File: src/rtl/io_bus_pkg.sv
// rtl/io_bus_pkg.sv - shared types and constants for the IO bus controller
package io_bus_pkg;

    typedef enum logic [1:0] {
        IDLE   = 2'd0,
        SETUP  = 2'd1,
        STROBE = 2'd2,
        HOLD   = 2'd3
    } state_t;

    localparam int WAIT_W = 3;
    localparam logic [15:0] CONSOLE_ADDR_DEF = 16'd2222;

endpackage

File: src/rtl/io_rr_arb2.sv
// rtl/io_rr_arb2.sv - combinational 2-way round-robin arbiter
module io_rr_arb2 (
    input  logic [1:0] req,
    input  logic       last_grant,
    output logic       grant,
    output logic       grant_valid
);

    // On a tie the requester that did not win last time goes next.
    always_comb begin
        grant_valid = |req;
        if (&req) begin
            grant = ~last_grant;
        end else begin
            grant = req[1];
        end
    end

endmodule

File: src/rtl/io_bus_ctrl.sv
// rtl/io_bus_ctrl.sv - two-requester IO bus sequencer with nCS/nOE/nWE strobes
// Optional console port snooping enabled by IO_CONSOLE_EN.
module io_bus_ctrl
    import io_bus_pkg::*;
#(
    parameter int WAIT_STATES = 1
`ifdef IO_CONSOLE_EN
    ,
    parameter logic [15:0] CONSOLE_ADDR = CONSOLE_ADDR_DEF
`endif
) (
    input  logic        CLK,
    input  logic        nRESET,
    input  logic        req0,
    input  logic        req1,
    input  logic        we0,
    input  logic        we1,
    input  logic [15:0] addr0,
    input  logic [15:0] addr1,
    input  logic [7:0]  wdata0,
    input  logic [7:0]  wdata1,
    output logic        ack0,
    output logic        ack1,
    output logic [7:0]  rdata,
    output logic        busy,
    output logic [15:0] IO_A,
    output logic [7:0]  IO_D_out,
    output logic        IO_D_oe,
    input  logic [7:0]  IO_D_in,
    output logic        nCS,
    output logic        nOE,
    output logic        nWE,
    output logic        con_valid,
    output logic [7:0]  con_char
);

    localparam logic [WAIT_W-1:0] WS = WAIT_STATES[WAIT_W-1:0];

    state_t            state;
    logic [WAIT_W-1:0] cnt;
    logic              we_r;
    logic              gnt_r;
    logic              last_grant;
    logic              grant;
    logic              grant_valid;

    io_rr_arb2 u_arb (
        .req         ({req1, req0}),
        .last_grant  (last_grant),
        .grant       (grant),
        .grant_valid (grant_valid)
    );

    assign busy = (state != IDLE);

`ifndef IO_CONSOLE_EN
    assign con_valid = 1'b0;
    assign con_char  = 8'h00;
`endif

    always_ff @(posedge CLK or negedge nRESET) begin
        if (!nRESET) begin
            state      <= IDLE;
            cnt        <= '0;
            we_r       <= 1'b0;
            gnt_r      <= 1'b0;
            last_grant <= 1'b1;
            IO_A       <= 16'h0000;
            IO_D_out   <= 8'h00;
            IO_D_oe    <= 1'b0;
            nCS        <= 1'b1;
            nOE        <= 1'b1;
            nWE        <= 1'b1;
            ack0       <= 1'b0;
            ack1       <= 1'b0;
            rdata      <= 8'h00;
`ifdef IO_CONSOLE_EN
            con_valid  <= 1'b0;
            con_char   <= 8'h00;
`endif
        end else begin
            case (state)
                IDLE: begin
                    if (grant_valid) begin
                        state      <= SETUP;
                        gnt_r      <= grant;
                        last_grant <= grant;
                        cnt        <= WS;
                        nCS        <= 1'b0;
                        if (grant) begin
                            IO_A     <= addr1;
                            IO_D_out <= wdata1;
                            we_r     <= we1;
                            IO_D_oe  <= we1;
                        end else begin
                            IO_A     <= addr0;
                            IO_D_out <= wdata0;
                            we_r     <= we0;
                            IO_D_oe  <= we0;
                        end
                    end
                end
                SETUP: begin
                    state <= STROBE;
                    nOE   <= we_r;
                    nWE   <= ~we_r;
                end
                STROBE: begin
                    if (cnt == '0) begin
                        state   <= HOLD;
                        nCS     <= 1'b1;
                        nOE     <= 1'b1;
                        nWE     <= 1'b1;
                        IO_D_oe <= 1'b0;
                        ack0    <= ~gnt_r;
                        ack1    <= gnt_r;
                        if (!we_r) begin
                            rdata <= IO_D_in;
                        end
`ifdef IO_CONSOLE_EN
                        if (we_r && (IO_A == CONSOLE_ADDR)) begin
                            con_valid <= 1'b1;
                            con_char  <= IO_D_out;
                        end
`endif
                    end else begin
                        cnt <= cnt - 1'b1;
                    end
                end
                HOLD: begin
                    state <= IDLE;
                    ack0  <= 1'b0;
                    ack1  <= 1'b0;
`ifdef IO_CONSOLE_EN
                    con_valid <= 1'b0;
`endif
                end
                default: state <= IDLE;
            endcase
        end
    end

endmodule

File: config.mk
export PLATFORM = asap7
export DESIGN_NAME = io_bus_ctrl
export DESIGN_NICKNAME = d
export VERILOG_FILES = /design/src/rtl/io_bus_pkg.sv /design/src/rtl/io_rr_arb2.sv /design/src/rtl/io_bus_ctrl.sv
export SDC_FILE = /design/constraint.sdc
export NUM_CORES = 1
export LEC_CHECK = 0
export CORE_ASPECT_RATIO = 0.75
export CORE_MARGIN = 1
export CORE_UTILIZATION = 57
export CORNER = WC
export DETAILED_ROUTE_END_ITERATION = 16
export DONT_BUFFER_PORTS = 1
export PLACE_DENSITY = 0.78
export SYNTH_ARGS = -nofsm -noshare
export SYNTH_HDL_FRONTEND = slang
export SYNTH_SLANG_ARGS = --single-unit
File: constraint.sdc
# times in ps, capacitances in fF
create_clock -name CLK -period 380 [get_ports CLK]
set_clock_uncertainty 15 [all_clocks]
set_input_delay 76 -clock CLK [delete_from_list [all_inputs] [get_ports CLK]]
set_output_delay 76 -clock CLK [all_outputs]
set_load 2 [all_outputs]
==> results of run 1 <==
placed cells by master, fill, tap and decap left out, types with 2 or more instances in the layout:
cell / instances
BUFx6f: 2
TIEHIx1: 46
INVx1: 45
OR3x1: 3
OAI21x1: 3
TIELOx1: 9
OAI22x1: 2
BUFx2: 54
DFFASRHQNx1: 46
BUFx5: 2
AND3x1: 3
NAND2x1: 11
AO211x2: 24
AO22x1: 2
BUFx3: 4
OA21x2: 37
OA211x2: 25
AO21x1: 6
how the worst max path moves through the flow:
stage                     slack, ps              startpoint  cells after the start                 endpoint
after global placement           28    state[1]$_DFFE_PN0P_                      5     IO_A[14]$_DFFE_PN0P_
final                            13  last_grant$_DFFE_PN1P_                      4  IO_D_out[4]$_DFFE_PN0P_
after floorplan                   9    state[0]$_DFFE_PN0P_                      6     rdata[4]$_DFFE_PN0P_
after CTS                       0.5    state[1]$_DFFE_PN0P_                      2                     busy
after global routing            0.8    state[0]$_DFFE_PN0P_                      2                     busy
after detailed placement         24    state[1]$_DFFE_PN0P_                      5  IO_D_out[5]$_DFFE_PN0P_
sequential cells by signal, indices dropped and copies added (netlist names), 2 cells and up:
name / flops
IO_A: 16
IO_D_out: 8
cnt: 3
rdata: 8
state: 2
metal layers:
layer	share of wire	wire length, um	global-route usage
M2	0.32	250	0.185
M3	0.47	369	0.171
M4	0.14	108	0.0399
M5	0.076	60	0.0419
M6	0	0	0
M7	0	0	0
Yosys cell counts:
master       number
DFFASRHQNx1      46
INVx1            45
OA21x2           37
OA211x2          25
AO211x2          24
BUFx2            20
NAND2x1          11
BUFx6f            7
AO21x1            6
AND3x1            3
OAI21x1           3
OR3x1             3
AO22x1            2
OAI22x1           2
AND2x2            1
AND2x4            1
AND4x1            1
AOI211x1          1
BUFx12f           1
INVx3             1
NAND3x1           1
NOR3x1            1
OR4x1             1
TIEHIx1           1
TIELOx1           1
XOR2x2            1
layout make-up:
cell class | instances | area [sq um] | area share
clock buffers | 7 | 0.510 | 0.0115
inverters | 46 | 2.04 | 0.0459
multi-input cells | 124 | 16.3 | 0.366
flip-flops and latches | 46 | 17.4 | 0.392
well taps | 52 | 1.52 | 0.0341
tie cells | 55 | 2.41 | 0.0540
repair buffers | 55 | 4.30 | 0.0966
where the power goes:
part,internal [mW],leakage (nW),switching (mW)
logic,0.135,256,0.155
registers,0.196,117,0.0238
clock network,0.0146,6.60,0.0323
total,0.345,379,0.211
timing repair:
action	4_1_cts	5_1_grt
hold buffers	26	14
endpoints found under the hold margin	70	14
endpoints found under the setup margin	0	1
setup buffers	0	1
worst max-delay path: cells and delay by family, from the launching register on:
kind | cells | cell delay (ps)
buffers and inverters | 1 | 86
AOI/OAI and AO/OA | 3 | 133
DFF | 1 | 102
through the flow:
stage	hold WS, ps	setup WS (ps)
detailed placement	23.9	23.6
floorplan	18.2	8.99
CTS	0.0160	0.458
global route	0.0659	0.804
global placement	24.8	28.4
finish	4.18	13.0
cells by family (layout without fill, tap and decap cells):
group / after synthesis / in the layout / share of synthesized area
other: 2 / 55 / 0.00227
buffers and inverters: 74 / 108 / 0.124
AO/OA/AOI/OAI: 100 / 100 / 0.360
XOR/XNOR: 1 / 1 / 0.00415
flip-flops: 46 / 46 / 0.452
AND/OR/NAND/NOR: 23 / 23 / 0.0582
==> impl_metrics.py, run 1 <==
metrics = {
    "status": {
        "outcome": "finished clean",
    },
    "place": {
        "port_buffers": 0,
        "place_area_sq_um": 40.9,
        "dpl.hpwl_um": 567,
        "placed_cells": 337,
        "globalplace.congestion": 0.572,
    },
    "yosys": {
        "yosysSeqAreaShare": 0.452,
        "ys_seq_elements": 46,
        "yosys_warnings": 1,
        "synth_area_sq_um": 38.6,
        "synth_area_per_cell_sq_um": 0.157,
        "synth_top_cell_area_share": 0.452,
        "synth_cell_types": 26,
        "synth_area_leader_cell": "DFFASRHQNx1",
        "netlist_instances": 246,
        "synth.area.top_cells": "DFFASRHQNx1, AO211x2, OA21x2, OA211x2, INVx1",
    },
    "setup_path": {
        "r2r-start": "last_grant$_DFFE_PN1P_",
        "crit_path_end_kind": "flop",
        "cp_cell_sequence": "BUFx2 -> OA211x2 -> AO211x2 -> OA21x2",
        "r2r_end": "IO_D_out[4]$_DFFE_PN0P_",
        "timing.critical_path.fanout_max": 26,
        "reg2reg_slack_ps": 13,
        "required_ps": 418,
        "crit_type": "flop to flop",
        "cp.arrival_ps": 405,
        "crit_slowest_cell": "DFFASRHQNx1",
        "crit_path_start_kind": "flop",
        "critical_path.max_stage_delay_ps": 102,
        "worstRegToRegCells": 4,
    },
    "worst_hold_path": {
        "hp-class": "input port to flop",
        "holdPathEnd": "rdata[3]$_DFFE_PN0P_",
        "min-delay-start": "IO_D_in[3]",
        "hold_depth": 2,
    },
    "pwr": {
        "power_density_mw_per_mm2": 12500,
        "ir_drop_mv": 3.41,
        "finalPower_mw": 0.556,
        "power_leakage_nw": 379,
    },
    "sta": {
        "finalCriticalPeriod_ps": 367,
        "worst_pin_slew_ps": 135,
        "final_hold_viol_count": 0,
        "relSlewSlack": 0.578,
        "tns_ps": 0,
        "slew_violations": 0,
        "rsz0062_at_grt": "no",
        "period_share": 0.966,
        "setup_violations": 0,
        "clock.fmax_ghz": 2.72,
    },
    "floorplan": {
        "ioPinCount": 110,
        "die_w_um": 11.5,
        "fp.dieH_um": 9.13,
        "dieArea_sq_um": 105,
        "core_sq_um": 66.3,
        "start_util": 0.582,
        "fp-row-count": 26,
    },
    "route": {
        "drc": 0,
        "vias": 2627,
        "detail-route-antenna-nets": 0,
        "firstDrtPassIters": 4,
        "wl_per_cell_um": 2.05,
        "vias_per_cell": 6.82,
        "wirelength_um": 789,
        "drt_iter0_markers": 60,
    },
    "finish": {
        "fin_cells": 385,
        "nFillCells": 338,
        "antenna_cells": 0,
        "final_util": 0.671,
        "nNetsFinal": 395,
        "syn2layout_area_growth_pct": 15.3,
        "drive_above_1_share": 0.456,
        "final_area_sq_um": 44.5,
    },
    "clock_tree": {
        "root_buffer": "BUFx2",
        "clk_path_buf_depth": 2,
        "cts.sink_count": 46,
        "htree_levels": 2,
        "clk_latency_ps": 80,
        "numCtsBuffers": 5,
        "cts_tree": "done",
        "clk_pin_slew_ps": 59,
    },
    "global_route": {
        "grt_util_all_layers": 0.0887,
        "grt_pass1_wl_um": 1200,
        "grt_max_degree": 47,
        "first_global_vias": 2418,
        "gr-total-overflow": 0,
    },
    "job": {
        "maxCapViolCount": 0,
    },
}
No activity file was read; power rests on OpenSTA's default activity.
==> run 2: changes to the inputs <==
- MAX_ROUTING_LAYER: unset -> M5
==> run 2 against run 1 <==
Against the previous run:
- maximum frequency barely moved
- critical path depth increased by 1
- critical endpoint is now rdata[1]$_DFFE_PN0P_
- power about the same
==> impl_metrics.py, run 2 (same netlist as run 1, synthesis figures left out) <==
metrics = {
    "status": {
        "outcome": "finished clean",
    },
    "route": {
        "wirelength_um": 778,
        "wl_per_cell_um": 2.04,
        "drt_iter0_markers": 67,
        "drc": 0,
        "vias_per_cell": 6.76,
        "drt-m2-wl_um": 266,
        "vias": 2584,
        "firstDrtPassIters": 4,
        "wl_m3_um": 352,
        "detail-route-antenna-nets": 0,
        "dr_wl_m4_um": 87,
    },
    "setup_path": {
        "crit_path_start_kind": "flop",
        "r2r-start": "state[1]$_DFFE_PN0P_",
        "worstRegToRegCells": 5,
        "crit_slowest_cell": "DFFASRHQNx1",
        "required_ps": 420,
        "timing.critical_path.fanout_max": 16,
        "cp-endpoint": "rdata[1]$_DFFE_PN0P_",
        "crit_path_end_kind": "flop",
        "startpoint": "state[1]$_DFFE_PN0P_",
        "crit_type": "flop to flop",
        "critical_path.max_stage_delay_ps": 115,
        "cp_cell_sequence": "BUFx2 -> OR4x1 -> BUFx5 -> NAND2x1 -> OA21x2",
        "reg2reg_slack_ps": 13,
        "r2r_end": "rdata[1]$_DFFE_PN0P_",
        "cp.arrival_ps": 407,
    },
    "finish": {
        "drive_above_1_share": 0.455,
        "antenna_cells": 0,
        "seqCellArea_sq_um": 17.4,
        "largest-register": "IO_A",
        "largest_register_ffs": 16,
        "nNetsFinal": 392,
        "final_common_cell": "BUFx2",
        "biggestRegsByFlops": "IO_A x16, IO_D_out x8, rdata x8",
        "multi_input_area_sq_um": 16.3,
        "syn2layout_area_growth_pct": 14.8,
        "nFillCells": 342,
        "layout_common_cells": "BUFx2, DFFASRHQNx1, TIEHIx1",
    },
    "job": {
        "maxCapViolCount": 0,
    },
    "global_route": {
        "gr-total-overflow": 0,
        "use_m4": 0.0339,
        "grt_max_degree": 47,
        "first_global_vias": 2378,
        "grt_util_all_layers": 0.115,
        "grt_use_m3": 0.165,
        "grt_pass1_wl_um": 1190,
        "m2_usage": 0.192,
        "top_usage_layer": "M2",
    },
    "clock_tree": {
        "cts.sink_count": 46,
        "clk_pin_slew_ps": 59,
        "clk_path_buf_depth": 2,
        "cts_tree": "done",
        "htree_levels": 2,
        "root_buffer": "BUFx2",
        "numCtsBuffers": 5,
        "clk_latency_ps": 80,
    },
    "place": {
        "pre_cts_slack_ps": 24.0,
        "dpl.hpwl_um": 569,
        "globalplace.congestion": 0.604,
        "port_buffers": 0,
    },
    "sta": {
        "final_hold_viol_count": 0,
        "clock.fmax_ghz": 2.73,
        "finalWorstSetupSlack_ps": 13.3,
        "rsz0062_at_grt": "no",
        "setup_violations": 0,
        "relSlewSlack": 0.588,
        "worst_pin_slew_ps": 132,
        "period_share": 0.965,
        "slew_violations": 0,
        "tns_ps": 0,
        "finalCriticalPeriod_ps": 367,
    },
    "floorplan": {
        "fp.dieH_um": 9.13,
        "dieArea_sq_um": 105,
        "fp-row-count": 26,
        "die_w_um": 11.5,
        "start_util": 0.582,
        "core_sq_um": 66.3,
        "ioPinCount": 110,
    },
    "worst_hold_path": {
        "hp-class": "input port to asynchronous set/reset pin",
    },
    "pwr": {
        "power_density_mw_per_mm2": 12500,
        "power_leakage_nw": 377,
        "ir_drop_mv": 4.11,
    },
}
run 2: cell types whose count changed in the layout (fill, tap and decap cells not counted), sizes merged:
cell  delta
BUF      -3
run 2: repair_timing:
item,4_1_cts,5_1_grt
setup buffers,0,1
endpoints found under the setup margin,0,1
hold buffers,24,13
endpoints found under the hold margin,68,13
run 2: layout make-up:
class                      instances  share of cell area
tap                               52              0.0342
sequential                        46               0.394
multi-input combinational        124               0.368
tie                               55              0.0543
clock buffer                       7              0.0115
inverter                          46              0.0464
timing repair buffer              52              0.0921
run 2: worst min-delay path by stage:
stage,startpoint,endpoint,slack [ps],cells past startpoint
2_1_floorplan,nRESET,last_grant$_DFFE_PN1P_,18,0
3_3_place_gp,nRESET,nCS$_DFFE_PN1P_,25,0
3_5_place_dp,nRESET,last_grant$_DFFE_PN1P_,24,0
4_1_cts,addr0[11],IO_A[11]$_DFFE_PN0P_,0.02,2
5_1_grt,IO_D_in[1],rdata[1]$_DFFE_PN0P_,-0.5,2
6_report,nRESET,IO_A[2]$_DFFE_PN0P_,3,2
run 2: report_power, final:
group          internal (mW)  switching, mW  total [mW]
clock                 0.0146         0.0324      0.0470
combinational          0.134          0.155       0.289
sequential             0.196         0.0239       0.220
run 2: layer usage:
metal	up-vias	part of all wire
M1	939	-
M2	1355	0.34
M3	207	0.45
M4	83	0.11
M5	0	0.094
M6	0	0
M7	-	0
run 2: worst max-delay path, delay by kind of cell (launching register included):
family | cells | cell delay (ps)
compound gates | 1 | 35
buf+inv | 2 | 95
flops | 1 | 115
simple gates | 2 | 77
run 2: per-stage QoR:
step           utilization  power [mW]  hold slack, ps  cell area [sq um]  std cells
5_1_grt              0.668       0.576          -0.456               44.3        382
3_5_place_dp         0.617       0.503            24.1               40.9        337
4_1_cts              0.652       0.553          0.0159               43.3        368
2_1_floorplan            -       0.487            18.2               40.9        299
6_report             0.668       0.556            2.59               44.3        382
3_3_place_gp         0.617       0.498            25.0               40.9        337
==> run 3: changes to the inputs <==
- CORE_UTILIZATION: 57 -> 45
- CTS_CLUSTER_DIAMETER: unset -> 50
- PLACE_DENSITY: 0.78 -> unset
==> run 3 against run 2 <==
Against the previous run:
- maximum frequency shrank 0.38%
- core utilization down 15 points
- critical path depth is 3 lower
- highest routed layer unchanged
- critical endpoint is now busy
- sequential power is essentially flat
- largest power group unchanged
- combinational power down 1%
- sequential share of layout area rose by 1.3 points
- via count decreased by 4.6%
- largest cell class unchanged
- global-route usage down 1.9 points
- final cell count is 4.5% lower
==> impl_metrics.py, run 3 (same netlist as run 1, synthesis figures left out) <==
metrics = {
    "status": {
        "outcome": "finished clean",
    },
    "setup_path": {
        "r2r-start": "state[1]$_DFFE_PN0P_",
        "crit_path_end_kind": "primary output",
        "critical_path.max_stage_delay_ps": 111,
        "reg2reg_slack_ps": 18,
        "timing.critical_path.fanout_max": 3,
        "cp.arrival_ps": 277,
        "crit_slowest_cell": "DFFASRHQNx1",
        "r2r_end": "ack1$_DFFE_PN0P_",
        "worstRegToRegCells": 5,
        "crit_type": "flop to primary output",
        "crit_path_start_kind": "flop",
        "cp_cell_sequence": "AND2x4 -> INVx1",
        "required_ps": 289,
    },
    "worst_hold_path": {
        "hp-class": "input port to asynchronous set/reset pin",
    },
    "clock_tree": {
        "cts.sink_count": 46,
        "root_buffer": "BUFx4",
        "clk_path_buf_depth": 2,
        "numCtsBuffers": 5,
        "clk_pin_slew_ps": 41,
        "clk_latency_ps": 82,
        "cts_tree": "done",
        "htree_levels": 2,
    },
    "finish": {
        "largest-register": "IO_A",
        "antenna_cells": 0,
        "syn2layout_area_growth_pct": 11.1,
        "nNetsFinal": 368,
        "largest_register_ffs": 16,
        "biggestRegsByFlops": "IO_A x16, IO_D_out x8, rdata x8",
        "layout_common_cells": "DFFASRHQNx1, TIEHIx1, INVx1",
        "drive_above_1_share": 0.410,
    },
    "pwr": {
        "finalPower_mw": 0.563,
        "ir_drop_mv": 3.97,
        "power_leakage_nw": 357,
        "power_density_mw_per_mm2": 13100,
    },
    "sta": {
        "finalWorstSetupSlack_ps": 11.9,
        "rsz0062_at_grt": "no",
        "worst_pin_slew_ps": 131,
        "slew_violations": 0,
        "relSlewSlack": 0.592,
        "final_hold_viol_count": 0,
        "setup_violations": 0,
        "finalCriticalPeriod_ps": 368,
        "tns_ps": 0,
        "period_share": 0.969,
        "clock.fmax_ghz": 2.72,
    },
    "floorplan": {
        "start_util": 0.464,
        "dieArea_sq_um": 127,
        "fp-row-count": 29,
        "die_w_um": 12.7,
        "ioPinCount": 110,
        "fp.dieH_um": 10.0,
        "core_sq_um": 83.3,
    },
    "route": {
        "firstDrtPassIters": 3,
        "detail-route-antenna-nets": 0,
        "wl_per_cell_um": 2.15,
        "vias": 2464,
        "drt_iter0_markers": 44,
        "vias_per_cell": 6.75,
        "wirelength_um": 786,
        "drc": 0,
    },
    "global_route": {
        "first_global_vias": 2304,
        "grt_max_degree": 47,
        "grt_util_all_layers": 0.0961,
        "grt_pass1_wl_um": 1190,
        "gr-total-overflow": 0,
    },
    "place": {
        "pre_cts_slack_ps": 22.8,
        "globalplace.congestion": 0.549,
        "dpl.hpwl_um": 577,
        "port_buffers": 0,
    },
    "job": {
        "maxCapViolCount": 0,
    },
}
## run 3: report_power, final
| part | internal (mW) | total (mW) | switching [mW] |
|---|---|---|---|
| clock network | 0.0226 | 0.0586 | 0.0359 |
| registers | 0.196 | 0.219 | 0.0234 |
| logic | 0.132 | 0.285 | 0.154 |
| total | 0.350 | 0.563 | 0.213 |
## run 3: cell type report
type                       count  area, sq um
sequential                    46         17.4
multi-input combinational    124         16.3
clock inverter                 2        0.160
fill                         442         40.4
tie                           55         2.41
clock buffer                   6        0.583
timing repair buffer          28         2.27
inverter                      46         2.04
tap                           58         1.69
## run 3: critical path: cells and delay by family (launching register included)
family / cells / cell delay (ps)
buffers and inverters: 1 / 40
and+or+nand+nor: 1 / 43
DFF: 1 / 111
## run 3: through the flow
step | cells | hold WS, ps | instance area, sq um | util
CTS | 363 | 2.03 | 42.7 | 0.513
detailed placement | 343 | 26.0 | 41.1 | 0.493
global placement | 343 | 27.0 | 41.1 | 0.493
floorplan | 299 | 18.2 | 40.9 | -
global route | 365 | 0.0580 | 42.9 | 0.515
finish | 365 | 2.08 | 42.9 | 0.515
## run 3: layer usage
layer	wire length (um)	global-route usage	vias to the layer above
M1	-	-	892
M2	332	0.178	1340
M3	313	0.122	158
M4	64	0.0257	74
M5	75	0.0426	0
M6	0	-	0
M7	0	-	-
## run 3: how the worst max path moves through the flow
stage,slack (ps),startpoint,to,cells past startpoint
after global routing,4,state[0]$_DFFE_PN0P_,busy,2
after global placement,25,state[1]$_DFFE_PN0P_,IO_A[8]$_DFFE_PN0P_,5
after CTS,10,state[0]$_DFFE_PN0P_,busy,2
after detailed placement,23,state[0]$_DFFE_PN0P_,rdata[1]$_DFFE_PN0P_,5
after floorplan,9,state[0]$_DFFE_PN0P_,rdata[4]$_DFFE_PN0P_,6
final,12,state[0]$_DFFE_PN0P_,busy,2
## run 3: timing repair
item                                    CTS  global route
hold buffers                             10             2
endpoints found under the setup margin    1             0
setup buffers                             2             0
hold endpoints to repair                 54             2
